==> src/rtl/lu_pkg.sv <==
// Shared definitions for the 32-bit logic functional unit:
// operation encoding and datapath width.
package lu_pkg;

  localparam int LU_DATA_W = 32;

  typedef enum logic [1:0] {
    LU_AND = 2'b00,
    LU_OR  = 2'b01,
    LU_XOR = 2'b10,
    LU_NOR = 2'b11
  } lu_op_e;

endpackage

==> src/rtl/logic_exec.sv <==
// Bitwise execution datapath of the logic unit: AND, OR and XOR gate
// vectors feed a 2-bit opcode select; NOR is the inverted OR vector.
module logic_exec
  import lu_pkg::*;
(
  input  lu_op_e               op,
  input  logic [LU_DATA_W-1:0] a,
  input  logic [LU_DATA_W-1:0] b,
  output logic [LU_DATA_W-1:0] y
);

  logic [LU_DATA_W-1:0] and_y;
  logic [LU_DATA_W-1:0] or_y;
  logic [LU_DATA_W-1:0] xor_y;

  assign and_y = a & b;
  assign or_y  = a | b;
  assign xor_y = a ^ b;

  // Pick the gate output named by the opcode.
  always_comb begin
    // NOTE: y gets a default before the case so every path assigns it and no latch is inferred.
    y = and_y;
    case (op)
      LU_AND:  y = and_y;
      LU_OR:   y = or_y;
      LU_XOR:  y = xor_y;
      LU_NOR:  y = ~or_y;
      default: y = and_y;
    endcase
  end

endmodule

==> src/rtl/logic_unit_sched.sv <==
// Issue scheduler and one-entry result buffer for the logic functional unit.
// Round-robin arbitration over NUM_RS reservation stations, execution through
// logic_exec, and a tagged result held until the CDB accepts it.
// Optional feature: define LOGIC_UNIT_PERF_EN to add the op_cnt port with
// four wrapping 16-bit per-op grant counters (AND at [15:0] .. NOR at [63:48]).
module logic_unit_sched
  import lu_pkg::*;
#(
  parameter int NUM_RS = 3,
  parameter int TAG_W  = 4
) (
  input  logic                        clk,
  input  logic                        reset,
  input  logic                        flush,
  input  logic [NUM_RS-1:0]           rs_req,
  input  logic [2*NUM_RS-1:0]         rs_op,
  input  logic [LU_DATA_W*NUM_RS-1:0] rs_a,
  input  logic [LU_DATA_W*NUM_RS-1:0] rs_b,
  input  logic [TAG_W*NUM_RS-1:0]     rs_tag,
  output logic [NUM_RS-1:0]           rs_gnt,
  output logic                        cdb_req,
  input  logic                        cdb_gnt,
  output logic [TAG_W-1:0]            cdb_tag,
  output logic [LU_DATA_W-1:0]        cdb_data
`ifdef LOGIC_UNIT_PERF_EN
  ,
  output logic [63:0]                 op_cnt
`endif
);

  localparam int IDX_W = (NUM_RS > 1) ? $clog2(NUM_RS) : 1;

  logic [IDX_W-1:0]     ptr;
  logic [IDX_W-1:0]     gnt_idx;
  logic                 gnt_any;
  logic                 acc;
  logic                 buf_valid;
  logic [TAG_W-1:0]     buf_tag;
  logic [LU_DATA_W-1:0] buf_data;

  lu_op_e               sel_op;
  logic [LU_DATA_W-1:0] sel_a;
  logic [LU_DATA_W-1:0] sel_b;
  logic [TAG_W-1:0]     sel_tag;
  logic [LU_DATA_W-1:0] exec_y;

  // The buffer can take a new op when empty or when it drains this cycle.
  assign acc = ~buf_valid | cdb_gnt;

  // Round-robin search starting one slot after the last granted station.
  always_comb begin
    int cand;
    cand    = 0;
    gnt_any = 1'b0;
    gnt_idx = '0;
    for (int k = 1; k <= NUM_RS; k++) begin
      cand = int'(ptr) + k;
      if (cand >= NUM_RS) cand = cand - NUM_RS;
      if (!gnt_any && rs_req[cand]) begin
        gnt_any = 1'b1;
        gnt_idx = IDX_W'(cand);
      end
    end
    if (reset || flush || !acc) gnt_any = 1'b0;
  end

  // One-hot grant back to the selected station.
  always_comb begin
    rs_gnt = '0;
    if (gnt_any) rs_gnt[gnt_idx] = 1'b1;
  end

  // Steer the granted station's operands into the shared datapath.
  assign sel_op  = lu_op_e'(rs_op[2*gnt_idx +: 2]);
  assign sel_a   = rs_a[LU_DATA_W*gnt_idx +: LU_DATA_W];
  assign sel_b   = rs_b[LU_DATA_W*gnt_idx +: LU_DATA_W];
  assign sel_tag = rs_tag[TAG_W*gnt_idx +: TAG_W];

  logic_exec u_exec (
    .op (sel_op),
    .a  (sel_a),
    .b  (sel_b),
    .y  (exec_y)
  );

  // Result buffer and pointer: flush squashes, a grant reloads, a CDB grant retires.
  always_ff @(posedge clk or posedge reset) begin
    if (reset) begin
      // NOTE: data and tag registers are reset too, because the CDB outputs must read zero after reset.
      buf_valid <= 1'b0;
      buf_tag   <= '0;
      buf_data  <= '0;
      ptr       <= IDX_W'(NUM_RS - 1);
    end else if (flush) begin
      buf_valid <= 1'b0;
    end else if (gnt_any) begin
      // NOTE: non-blocking assignments so every register samples pre-edge values.
      buf_valid <= 1'b1;
      buf_tag   <= sel_tag;
      buf_data  <= exec_y;
      ptr       <= gnt_idx;
    end else if (cdb_gnt) begin
      buf_valid <= 1'b0;
    end
  end

  assign cdb_req  = buf_valid;
  assign cdb_tag  = buf_tag;
  assign cdb_data = buf_data;

`ifdef LOGIC_UNIT_PERF_EN
  logic [15:0] cnt [4];

  // Count grants per op type; each counter wraps on overflow.
  always_ff @(posedge clk or posedge reset) begin
    if (reset) begin
      for (int i = 0; i < 4; i++) cnt[i] <= '0;
    end else if (gnt_any) begin
      cnt[sel_op] <= cnt[sel_op] + 16'd1;
    end
  end

  assign op_cnt = {cnt[3], cnt[2], cnt[1], cnt[0]};
`endif

endmodule

==> config.mk <==
export PLATFORM = asap7
export DESIGN_NAME = logic_unit_sched
export DESIGN_NICKNAME = d
export VERILOG_FILES = /design/src/rtl/lu_pkg.sv /design/src/rtl/logic_exec.sv /design/src/rtl/logic_unit_sched.sv
export SDC_FILE = /design/constraint.sdc
export NUM_CORES = 1
export LEC_CHECK = 0
export ABC_AREA = 1
export BUFFER_PORTS_ARGS = -buffer_cell BUFx2_ASAP7_75t_R
export CELL_PAD_IN_SITES_DETAIL_PLACEMENT = 1
export CELL_PAD_IN_SITES_GLOBAL_PLACEMENT = 1
export CORE_ASPECT_RATIO = 0.9
export CORE_MARGIN = 1
export CORE_UTILIZATION = 41
export CORNER = TC
export CTS_CLUSTER_DIAMETER = 50
export CTS_CLUSTER_SIZE = 14
export DETAILED_ROUTE_END_ITERATION = 8
export PLACE_DENSITY_LB_ADDON = 0.05
export SLEW_MARGIN = 5
export SYNTH_ARGS = -nofsm -noshare
export SYNTH_HDL_FRONTEND = slang
export SYNTH_HIERARCHICAL = 1
export SYNTH_MINIMUM_KEEP_SIZE = 0
export SYNTH_SLANG_ARGS = --single-unit
==> constraint.sdc <==
# times in ps, capacitances in fF
create_clock -name clk -period 789 [get_ports clk]
set_clock_uncertainty 20 [all_clocks]
set_input_delay 78.9 -clock clk [delete_from_list [all_inputs] [get_ports clk]]
set_output_delay 78.9 -clock clk [all_outputs]
set_load 5 [all_outputs]
# Word-level counts from Yosys, hierarchy flattened
# Cells that the tools add are included.
dict set report word_totals {
  regBits 39
  output_inout_bits 40
  in_bits 217
}
dict set report op_classes {
  addsub 6
  order_cmp 8
  mux 26
  n_shift 4
  bitwise_logic 7
  n_reduce_logical 11
  n_eq_ne 3
}
# operator count
set ops {}
lappend ops {{$shiftx 96x8->32} 2}
lappend ops {{$pmux 32 s4} 1}
lappend ops {{$lt 32x4->1 const B} 3}
lappend ops {{$mux 32} 3}
lappend ops {{$and 32x32->32} 1}
lappend ops {{$not 32->32} 1}
lappend ops {{$or 32x32->32} 1}
lappend ops {{$xor 32x32->32} 1}
lappend ops {{$mux 1} 14}
lappend ops {{$shiftx 12x5->4} 1}
lappend ops {{$sub 3x2->4 const B} 3}
lappend ops {{$ge 3x2->1 const B} 3}
lappend ops {{$add 2x2->3 const B} 2}
lappend ops {{$bmux 1 s2} 3}
lappend ops {{$mux 2} 3}
lappend ops {{$shiftx 6x4->2} 1}
lappend ops {{$eq 2x2->1 const B} 2}
lappend ops {{$add 2x1->3 const B} 1}
lappend ops {{$logic_and 1x1->1} 3}
lappend ops {{$logic_not 1->1} 3}
lappend ops {{$lt 2x3->1 const B} 1}
lappend ops {{$mux 3} 1}
lappend ops {{$reduce_bool 3->1} 1}
lappend ops {{$demux 1 s2} 1}
lappend ops {{other kinds (7)} 9}

# Depth between registers and ports, before layout
# Gate-level depths: netlist (run 1).
dict set report logic_depth {
  ltp_word 18
  ltp_mapped 19
}

# By module
# The synthesis (run 1) kept the hierarchy.
# mod area_each_um2 cells_per_inst n_inst
set modules_own_cells {}
lappend modules_own_cells {logic_unit_sched 59.151 522 1}
lappend modules_own_cells {logic_exec 27.017 243 1}

# Least setup slack after synthesis (run 1)
# OpenSTA, ideal clock, no wires.
dict set report synth_path {
  path_type {input-to-output}
  from {input reset}
  to {output rs_gnt[0]}
  stages 6
  n_path_buf 1
  setup_slack_ps 296.0
  arrival_ps 394.1
  path_cell_list {INVx1 > OA211x2 > OAI21x1 > BUFx2 > NOR2x1 > AND2x2}
}
dict set report synth_via {
  elab_chain_len 4
}
# item line_no
set synth_lines {}
lappend synth_lines {{start, declared} logic_unit_sched.sv:13} ;# input logic reset,
lappend synth_lines {{$logic_or 1x1->1 (2 in series)} logic_unit_sched.sv:64} ;# if (reset || flush || !acc) gnt_any = 1'b0;
lappend synth_lines {{$mux 1} logic_unit_sched.sv:64}
lappend synth_lines {{$mux 3} logic_unit_sched.sv:70} ;# if (gnt_any) rs_gnt[gnt_idx] = 1'b1;
lappend synth_lines {{end, declared} logic_unit_sched.sv:20} ;# output logic [NUM_RS-1:0] rs_gnt,
# Every way passes these cells.

# Final worst setup path (run 1)
dict set report layout_path {
  from {register ptr[1]}
  to {register buf_data[17], in the netlist cdb_data[17]}
}
# item line_no
set layout_lines {}
lappend layout_lines {{start, declared} logic_unit_sched.sv:33} ;# logic [IDX_W-1:0] ptr;
lappend layout_lines {{start signal, assigned} logic_unit_sched.sv:93} ;# ptr <= IDX_W'(NUM_RS - 1);
lappend layout_lines {{start signal, assigned} logic_unit_sched.sv:101} ;# ptr <= gnt_idx;
lappend layout_lines {{$add 2x1->3} logic_unit_sched.sv:57} ;# cand = int'(ptr) + k;
lappend layout_lines {{$sub 3x2->4 or $ge 3x2->1 (tied branches)} logic_unit_sched.sv:58} ;# if (cand >= NUM_RS) cand = cand - NUM_RS;
lappend layout_lines {{$mux 32} logic_unit_sched.sv:58}
lappend layout_lines {{$bmux 1 s2} logic_unit_sched.sv:59} ;# if (!gnt_any && rs_req[cand]) begin
lappend layout_lines {{$mux 1 (implied by the code) (2 in series)} logic_unit_sched.sv:59}
lappend layout_lines {{$mux 1} logic_unit_sched.sv:59}
lappend layout_lines {{$logic_not 1->1} logic_unit_sched.sv:59}
lappend layout_lines {{$logic_and 1x1->1} logic_unit_sched.sv:59}
lappend layout_lines {{$mux 1} logic_unit_sched.sv:59}
lappend layout_lines {{$logic_not 1->1} logic_unit_sched.sv:59}
lappend layout_lines {{$logic_and 1x1->1} logic_unit_sched.sv:59}
lappend layout_lines {{$mux 2 *} logic_unit_sched.sv:59}
lappend layout_lines {{$shiftx 6x4->2 *} logic_unit_sched.sv:74} ;# assign sel_op = lu_op_e'(rs_op[2*gnt_idx +: 2]);
lappend layout_lines {{net sel_op[0]} logic_unit_sched.sv:41} ;# lu_op_e sel_op;
lappend layout_lines {{$eq 2x2->1 (tied with other cells)} logic_exec.sv:24} ;# case (op)
lappend layout_lines {{$pmux 32 s4 *} logic_exec.sv:24}
lappend layout_lines {{net exec_y[17]} logic_unit_sched.sv:45} ;# logic [LU_DATA_W-1:0] exec_y;
lappend layout_lines {{end signal, assigned} logic_unit_sched.sv:100} ;# buf_data <= exec_y;
lappend layout_lines {{end, declared} logic_unit_sched.sv:39} ;# logic [LU_DATA_W-1:0] buf_data;
# The timed path passes the listed nets; every way through them passes the cells marked *. The select of a mux whose other input is x is not followed.
# A chain may end at the register's enable or synchronous reset.

==> results.py, run 1 <==
metrics = {
    "yosys": {
        "synthAdderAreaFrac_pct": 0,
        "synth_comb_area_leader": "compound AO/OA/AOI/OAI gates",
        "netlist_area_um2": 86.17,
        "ys_ff_latch": 39,
        "synth-compound-area-share_pct": 38.97,
        "ys_types": 29,
        "syn_area_per_cell_um2": 0.1126,
        "yosysTopAreaCell": "OAI21x1",
        "yosysSeqAreaShare_pct": 17.16,
        "ys_warn_count": 33,
        "synthSimpleGateAreaFrac_pct": 30.24,
        "syn_inst": 765,
        "synth_area_leaders": "OAI21x1, DFFASRHQNx1, OAI22x1, NOR2x1, AND2x2",
        "synth_xor_area_share_pct": 0.1861,
        "synth_top_cell_area_share_pct": 18.41,
    },
    "clock_network": {
        "cts_setup_buffers": 0,
        "cts_max_level": 2,
        "cts_hold_buffers": 0,
        "clock-sinks": 39,
        "clockBufferDepth": 2,
        "cts-root-buf": "BUFx4",
        "cts.repair.resized": 0,
        "cts_tree": "built",
        "cts_made_buffers": 5,
        "clk_pin_slew_ps": 29,
        "clk_latency_ps": 60,
    },
    "floorplanning": {
        "ios": 257,
        "die_y_um": 15.75,
        "start_util_pct": 41.91,
        "dieArea_um2": 272.2,
        "rows": 50,
        "fp.dieW_um": 17.28,
        "fp.coreArea_um2": 205.6,
    },
    "sta": {
        "period_minus_slack_ps": 644.1,
        "tightest_slew_ps": 219.1,
        "timing.fmax_mhz": 1552,
        "rsz0062_at_grt": "no",
        "finalCritPeriodShare_pct": 81.64,
        "finalMaxSlewViolations": 0,
        "setup_violations": 0,
        "max_slew_margin_pct": 31.52,
        "finalHoldViolCount": 0,
        "totalNegativeSetupSlack_ps": 0,
    },
    "worst_setup_path": {
        "critPathArrivalTime_ps": 667,
        "critPathLaunchType": "flop",
        "r2r_end": "cdb_data[17]",
        "worstPathRequired_ps": 812,
        "cp-endpoint": "cdb_data[17]",
        "cp-startpoint": "ptr[1]",
        "reg2reg_from": "ptr[1]",
        "end_kind": "flop",
        "rr_worst_depth": 15,
        "criticalPathCategory": "reg -> reg",
        "worstPathMaxFanout": 96,
        "regToRegSetupSlack_ps": 145,
    },
    "global_route": {
        "use_m4_pct": 4.330,
        "grt_pass1_wl_um": 3486,
        "grt_usage_pct": 9.736,
        "grt_start_max_net_pins": 97,
        "grt_pass1_vias": 7386,
        "m2_usage_pct": 21.42,
        "gr-total-overflow": 0,
        "top_usage_layer": "M2",
        "grt_use_m3_pct": 18.17,
    },
    "layout": {
        "nFillCells": 1663,
        "nets": 1240,
        "layout-drive-gt1-share_pct": 38.09,
        "fin_cells": 1124,
        "syn2layout_area_growth_pct": 22.35,
        "finish.utilization_pct": 51.28,
        "design_area_um2": 105.4,
        "n_antenna_cell": 0,
    },
    "placement": {
        "gp_congestion": 0.5617,
        "dpl.hpwl_um": 1706,
        "dpl.cell_count": 1116,
        "place_area_um2": 104.5,
        "port_buffers": 256,
    },
    "run": {
        "cap_violations": 0,
    },
    "hold_path": {
        "worstHoldPathType": "in -> reg",
    },
    "detailed_routing": {
        "antenna_left": 0,
        "post_drt_wl_per_cell_um": 1.901,
        "via_per_inst": 6.394,
        "route.vias.total": 7187,
        "totalWireLength_um": 2137,
        "drtIter0Drc": 63,
        "first_pass_iters": 4,
        "drc": 0,
    },
    "status": {
        "outcome": "complete, no violations",
    },
}
-- metal layers --
| layer | wire [µm] | part of all wire (%) |
|---|---|---|
| M4 | 209 | 9.8 |
| M3 | 922 | 43 |
| M2 | 853 | 40 |
| M7 | 0 | 0 |
| M5 | 151 | 7.1 |
| M6 | 0 | 0 |
-- worst min path at each step --
stage                     from  slack, ps         end  cells past startpoint
floorplan              cdb_req         57     cdb_req                      2
global route        rs_tag[10]         11  cdb_tag[2]                      3
global placement    cdb_tag[3]         56  cdb_tag[3]                      3
CTS                 rs_tag[10]         13  cdb_tag[2]                      3
finish               rs_tag[9]         16  cdb_tag[1]                      3
detailed placement  cdb_tag[3]         57  cdb_tag[3]                      3
-- cells by family (layout without fill, tap and decap cells) --
group | after synthesis | count (layout)
AOI/OAI and AO/OA | 280 | 280
xor gates and xnor gates | 1 | 1
buffers and inverters | 176 | 397
DFF | 39 | 39
other | 1 | 39
and+or+nand+nor | 268 | 268
-- cells in the mapped netlist --
library cell  number
AND3x1             3
NAND3x1            5
OA211x2            1
AND5x1             1
BUFx3             11
INVx3              2
OR5x1              1
OAI21x1          136
AO21x1            35
NOR2x1           106
AOI21x1           37
BUFx12f            7
OA22x2             1
OR3x1              1
BUFx4f             5
NOR2x2            35
OA21x2             3
INVx2              2
NOR3x1             2
BUFx5              1
NAND2x1           45
BUFx2             24
INVx1            118
OAI22x1           67
BUFx6f             6
TIEHIx1            1
XOR2x2             1
DFFASRHQNx1       39
AND2x2            69
-- registers in the layout (all words and copies together) (netlist names) --
| name | flops |
|---|---|
| cdb_req | 1 |
| ptr | 2 |
| cdb_data | 32 |
| cdb_tag | 4 |
-- critical path, stage by stage, from the launching register on --
cell and delay (ps):
DFFASRHQNx1 91, INVx1 38, NAND3x1 16, NAND2x1 22
NOR2x2 19, NAND3x1 18, NAND3x1 24, INVx5 59
OAI21x1 31, OAI22x1 20, BUFx6f 86, NOR2x1 41
NAND2x1 22, OAI21x1 22, NOR2x2 11, AO21x1 18
-- per-stage QoR --
| stage | setup WS [ps] | hold slack (ps) |
|---|---|---|
| floorplan | 296.0 | 57.12 |
| global placement | 179.3 | 56.37 |
| detailed placement | 172.4 | 56.80 |
| CTS | 167.1 | 13.23 |
| global route | 117.9 | 10.99 |
| finish | 144.9 | 15.87 |
-- final cells by class --
cell class / instances / area, µm² / share of cell area [%]
Multi-Input combinational cell: 549 / 59.79 / 56.71
Timing Repair Buffer: 267 / 19.86 / 18.84
Sequential cell: 39 / 14.78 / 14.02
Inverter: 122 / 5.482 / 5.200
Tap cell: 100 / 2.916 / 2.766
Tie cell: 39 / 1.706 / 1.618
Clock buffer: 6 / 0.7144 / 0.6776
Clock inverter: 2 / 0.1750 / 0.1660
-- cell usage in the layout, fill, tap and decap left out, types with 5 or more instances in the layout --
cell type and n:
NOR2x2 35, AND2x2 69, BUFx3 8, OAI22x1 67
INVx1 117, OAI21x1 136, BUFx2 256, NAND2x1 45
TIEHIx1 39, NOR2x1 106, DFFASRHQNx1 39, AO21x1 35
BUFx4 5, AOI21x1 37, NAND3x1 5
Power of run 1 is left out: the tool's default activity adds up to more than one toggle a clock period on the data nets, which glitch-free logic cannot reach.
==> run 2, diff against run 1 <==
Settings changed: ABC_AREA 1 to 0, CORE_UTILIZATION 41 to 36.
Clock period 789 ps to 580 ps, I/O delays scaled along.
==> results.py, run 2 <==
metrics = {
    "detailed_routing": {
        "first_pass_iters": 4,
        "antenna_left": 0,
        "drc": 0,
        "post_drt_wl_per_cell_um": 2.617,
        "drtIter0Drc": 188,
        "route.vias.total": 8093,
        "via_per_inst": 7.473,
        "totalWireLength_um": 2834,
    },
    "yosys": {
        "yosys-top-cells-count": "OA31x2, NOR2x1, OR2x2",
        "yosysSeqAreaShare_pct": 16.34,
        "ys_warn_count": 33,
        "synthArstFlopShare_pct": 100.0,
        "ys_ff_latch": 39,
        "synth_area_leaders": "OA31x2, DFFASRHQNx1, AND4x1, NOR2x1, OR2x2",
        "ys_types": 28,
        "ys.flop_type": "DFFASRHQNx1",
        "synth_most_common_cell": "OA31x2",
        "syn_inst": 732,
        "synth_top_cell_area_share_pct": 16.92,
        "syn_area_per_cell_um2": 0.1236,
        "yosysTopAreaCell": "OA31x2",
        "netlist_area_um2": 90.50,
    },
    "clock_network": {
        "cts_tree": "built",
        "cts.repair.resized": 0,
        "cts-root-buf": "BUFx4",
        "clk_latency_ps": 59,
        "clockBufferDepth": 2,
        "cts_made_buffers": 5,
        "cts_max_level": 2,
        "clock-sinks": 39,
        "clk_pin_slew_ps": 26,
    },
    "layout": {
        "nets": 1189,
        "largest_reg_flops": 32,
        "layout_commonest_cell": "BUFx2",
        "syn2layout_area_growth_pct": 21.09,
        "n_antenna_cell": 0,
        "design_area_um2": 109.6,
        "multi_input_comb_area_um2": 66.56,
        "nFillCells": 1753,
        "layout_common_cells": "BUFx2, OA31x2, NOR2x1, OR2x2",
        "layout-drive-gt1-share_pct": 57.97,
        "regArea_um2": 14.78,
        "fin_cells": 1083,
    },
    "global_route": {
        "grt_usage_pct": 10.59,
        "gr-total-overflow": 0,
        "grt_pass1_vias": 8295,
        "grt_pass1_wl_um": 4235,
        "grt_start_max_net_pins": 73,
    },
    "sta": {
        "totalNegativeSetupSlack_ps": 0,
        "rsz0062_at_grt": "no",
        "finalHoldViolCount": 0,
        "setup_violations": 0,
        "max_slew_margin_pct": 18.45,
        "finalMaxSlewViolations": 0,
        "tightest_slew_ps": 261.0,
        "timing.fmax_mhz": 2038,
        "finalCritPeriodShare_pct": 84.61,
        "period_minus_slack_ps": 490.7,
    },
    "run": {
        "cap_violations": 0,
    },
    "placement": {
        "place_area_um2": 108.5,
        "dpl.hpwl_um": 2164,
        "port_buffers": 256,
        "dpl.cell_count": 1073,
        "gp_congestion": 0.5818,
    },
    "pwr": {
        "power-per-cell-area_mw_per_mm2": 6927,
        "power_uw": 759.1,
        "clockPowerShare_pct": 7.8,
        "pwr-share-seq_pct": 18.8,
        "power_leakage_nw": 77.68,
        "p_int_uw": 426.4,
        "power_switching_uw": 332.6,
        "switching_share_pct": 43.81,
        "p_comb_share_pct": 73.3,
        "vdd_ir_drop_max_uv": 2577,
    },
    "worst_setup_path": {
        "crit_chain": "AND2x4 -> OR3x1 -> BUFx3 -> AND3x1 -> OA31x2 -> BUFx3 -> MAJx2 -> OA22x2 -> OA21x2",
        "critPathLaunchType": "flop",
        "critPathArrivalTime_ps": 516,
        "crit_slowest_cell": "DFFASRHQNx1",
        "worstPathMaxFanout": 36,
        "worstPathRequired_ps": 606,
        "path_common_cell": "BUFx3",
        "cpPeakStageDelay_ps": 91,
        "path_buf_inv": 2,
        "end_kind": "flop",
        "criticalPathCategory": "reg -> reg",
        "crit_family": "simple AND/OR/NAND/NOR gates",
    },
    "floorplanning": {
        "rows": 55,
        "fp.coreArea_um2": 247.8,
        "dieArea_um2": 318.9,
        "ios": 257,
        "die_y_um": 17.04,
        "start_util_pct": 36.52,
        "fp.dieW_um": 18.71,
    },
    "status": {
        "outcome": "complete, no violations",
    },
    "hold_path": {
        "worstHoldPathType": "in -> async",
    },
}
run 2: logic make-up (layout without fill, tap and decap cells):
group	after synthesis	in the layout	synth area share, %
and+or+nand+nor	321	321	32.17
AOI/OAI and AO/OA	183	183	31.03
DFF	39	39	16.34
xor gates and xnor gates	32	32	5.671
adders and majority gates	32	32	4.640
other	1	39	0.04833
buffers and inverters	124	327	10.10
run 2: cell type report:
type / count / share of cell area (%)
Timing Repair Buffer: 275 / 18.63
Clock inverter: 1 / 0.07983
Clock buffer: 7 / 0.7850
Inverter: 44 / 1.796
Tap cell: 110 / 2.927
Sequential cell: 39 / 13.49
Tie cell: 39 / 1.557
Multi-Input combinational cell: 568 / 60.74
run 2: what timing repair did:
item,in CTS,in global routing
hold buffers,2,0
setup buffers,0,0
hold endpoints to repair,1,0
run 2: per-layer routing:
| metal | up-vias | track usage, % | routed length [µm] |
|---|---|---|---|
| M7 | - | 0 | 0 |
| M6 | 0 | 0 | 0 |
| M5 | 0 | 5.276 | 242 |
| M4 | 186 | 3.582 | 227 |
| M3 | 455 | 20.25 | 1257 |
| M2 | 4398 | 23.00 | 1107 |
| M1 | 3054 | - | - |
run 2: power by group through the flow:
stage	logic (mW)	clock network, mW	registers [mW]
after detailed placement	0.559	0	0.145
final	0.557	0.0595	0.143
after CTS	0.560	0.0598	0.143
after floorplan	0.486	0	0.140
after global routing	0.581	0.0627	0.145
after global placement	0.551	0	0.145
run 2: worst paths after layout:
path / from / to / slack [ps] / depth (start not counted)
worst max-delay path: ptr[0] / cdb_data[10] / 89 / 9
worst min-delay path: reset / cdb_req / 13 / 2
worst max register to register: ptr[0] / cdb_data[10] / 89 / 9
worst min register to register: cdb_data[23] / cdb_data[23] / 49 / 2
max in group asynchronous: reset / ptr[1] / 442 / 2
min in group clk: flush / cdb_req / 14 / 4
run 2: stage by stage:
stage / setup slack (ps) / utilization [%] / hold slack [ps]
2_1_floorplan: 192.0 / - / 44.65
3_3_place_gp: 90.88 / 43.78 / 47.23
3_5_place_dp: 84.76 / 43.78 / 47.63
4_1_cts: 103.2 / 44.22 / 11.76
5_1_grt: 76.28 / 44.22 / 11.85
6_report: 89.26 / 44.22 / 13.42
Power figures use the tool's default switching activity.
==> run 3, diff against run 2 <==
Settings changed: CORE_UTILIZATION 36 to 40.
Clock period 580 ps to 478 ps, I/O delays scaled along.
==> results.py, run 3 (synthesized netlist as in run 2, its figures left out) <==
metrics = {
    "worst_setup_path": {
        "worstPathMaxFanout": 44,
        "critPathLaunchType": "flop",
        "end_kind": "flop",
        "worstPathRequired_ps": 501,
        "critPathArrivalTime_ps": 470,
        "criticalPathCategory": "reg -> reg",
    },
    "pwr": {
        "power_uw": 919.7,
        "pwr-share-seq_pct": 18.7,
        "power-per-cell-area_mw_per_mm2": 8346,
        "p_int_uw": 520.1,
        "p_comb_share_pct": 74.0,
        "power_leakage_nw": 79.03,
        "power_switching_uw": 399.5,
        "switching_share_pct": 43.44,
        "clockPowerShare_pct": 7.3,
        "vdd_ir_drop_max_uv": 2828,
    },
    "sta": {
        "setup_violations": 0,
        "timing.fmax_mhz": 2239,
        "finalCritPeriodShare_pct": 93.42,
        "period_minus_slack_ps": 446.6,
        "finalHoldViolCount": 0,
        "holdWs_ps": 2.633,
        "max_slew_margin_pct": 34.12,
        "totalNegativeSetupSlack_ps": 0,
        "rsz0062_at_grt": "no",
        "layout_setup_ws_ps": 31.44,
        "finalMaxSlewViolations": 0,
        "tightest_slew_ps": 210.8,
    },
    "global_route": {
        "top_usage_layer": "M2",
        "grt_start_max_net_pins": 51,
        "gr-total-overflow": 0,
        "use_m4_pct": 4.372,
        "grt_use_m3_pct": 20.86,
        "grt_pass1_vias": 8259,
        "grt_usage_pct": 11.26,
        "m2_usage_pct": 23.41,
        "grt_pass1_wl_um": 4156,
    },
    "detailed_routing": {
        "post_drt_wl_per_cell_um": 2.557,
        "via_per_inst": 7.451,
        "route.vias.total": 8069,
        "drtIter0Drc": 156,
        "m3_length_um": 1225,
        "first_pass_iters": 4,
        "drc": 0,
        "totalWireLength_um": 2769,
        "m2_length_um": 993,
        "antenna_left": 0,
        "wl_m4_um": 269,
    },
    "clock_network": {
        "clk_latency_ps": 60,
        "cts_max_level": 2,
        "clk_pin_slew_ps": 26,
        "clockBufferDepth": 2,
        "cts_made_buffers": 5,
        "cts-root-buf": "BUFx4",
        "clock-sinks": 39,
        "cts_tree": "built",
        "cts_setup_buffers": 0,
    },
    "layout": {
        "layout_commonest_cell": "BUFx2",
        "nets": 1195,
        "layout-drive-gt1-share_pct": 58.22,
        "n_antenna_cell": 0,
        "largest_reg_flops": 32,
        "fin_cells": 1083,
        "layout_common_cells": "BUFx2, OA31x2, NOR2x1, OR2x2",
        "finish.utilization_pct": 49.61,
        "syn2layout_area_growth_pct": 21.77,
        "design_area_um2": 110.2,
    },
    "placement": {
        "dpl.hpwl_um": 2122,
        "place_area_um2": 109.2,
        "gp_congestion": 0.5760,
        "dpl.cell_count": 1073,
        "port_buffers": 256,
        "dp_slack_ps": 51.99,
    },
    "run": {
        "cap_violations": 0,
    },
    "floorplanning": {
        "rows": 52,
        "die_y_um": 16.27,
        "fp.dieW_um": 17.86,
        "ios": 257,
        "start_util_pct": 40.74,
        "dieArea_um2": 290.5,
        "fp.coreArea_um2": 222.1,
    },
    "hold_path": {
        "worstHoldPathType": "in -> reg",
    },
    "status": {
        "outcome": "complete, no violations",
    },
}
==> run 3: cell types whose count changed in the layout (fill, tap and decap cells not counted), sizes merged <==
cell  before  now
BUF      282  289
INV       45   44
==> run 3: routing by layer <==
layer / part of all wire, % / vias to the layer above
M4: 9.7 / 180
M5: 10 / 2
M2: 36 / 4342
M3: 44 / 479
M1: - / 3066
M7: 0 / -
M6: 0 / 0
==> run 3: cell type report <==
class                      instances  area [µm²]
sequential                        39       14.78
timing repair buffer             281       21.29
tie                               39       1.706
fill                            1668       111.9
tap                              104       3.033
clock buffer                       8      0.8602
multi-input combinational        568       66.56
inverter                          44       1.968
==> run 3: path summary, 6_finish.rpt <==
kind	start	to	slack (ps)	cells after the start
max in group asynchronous	reset	ptr[1]	350	2
min in group asynchronous	reset	ptr[0]	7	2
setup reg to reg	ptr[0]	cdb_data[7]	31	8
hold / removal	flush	cdb_req	3	4
setup / recovery	ptr[0]	cdb_data[7]	31	8
hold reg to reg	cdb_data[6]	cdb_data[6]	50	2
==> run 3: power groups by stage <==
stage	clock, mW	sequential [mW]	combinational, mW
final	0.0675	0.172	0.680
after global routing	0.0713	0.174	0.710
after CTS	0.0685	0.172	0.683
after detailed placement	0	0.175	0.681
after global placement	0	0.174	0.671
after floorplan	0	0.170	0.590
==> run 3: what timing repair did <==
item,4_1_cts,5_1_grt
hold buffers,2,0
resized for setup,0,0
setup endpoints to repair,0,0
hold endpoints to repair,1,0
==> run 3: worst max-delay path: stages (launching register included) <==
cell	delay, ps
DFFASRHQNx1	91
AO21x1	36
AOI221x1	42
BUFx6f	48
OA31x2	64
XNOR2x2	39
NOR2x1	9
OA22x2	24
OA21x2	21
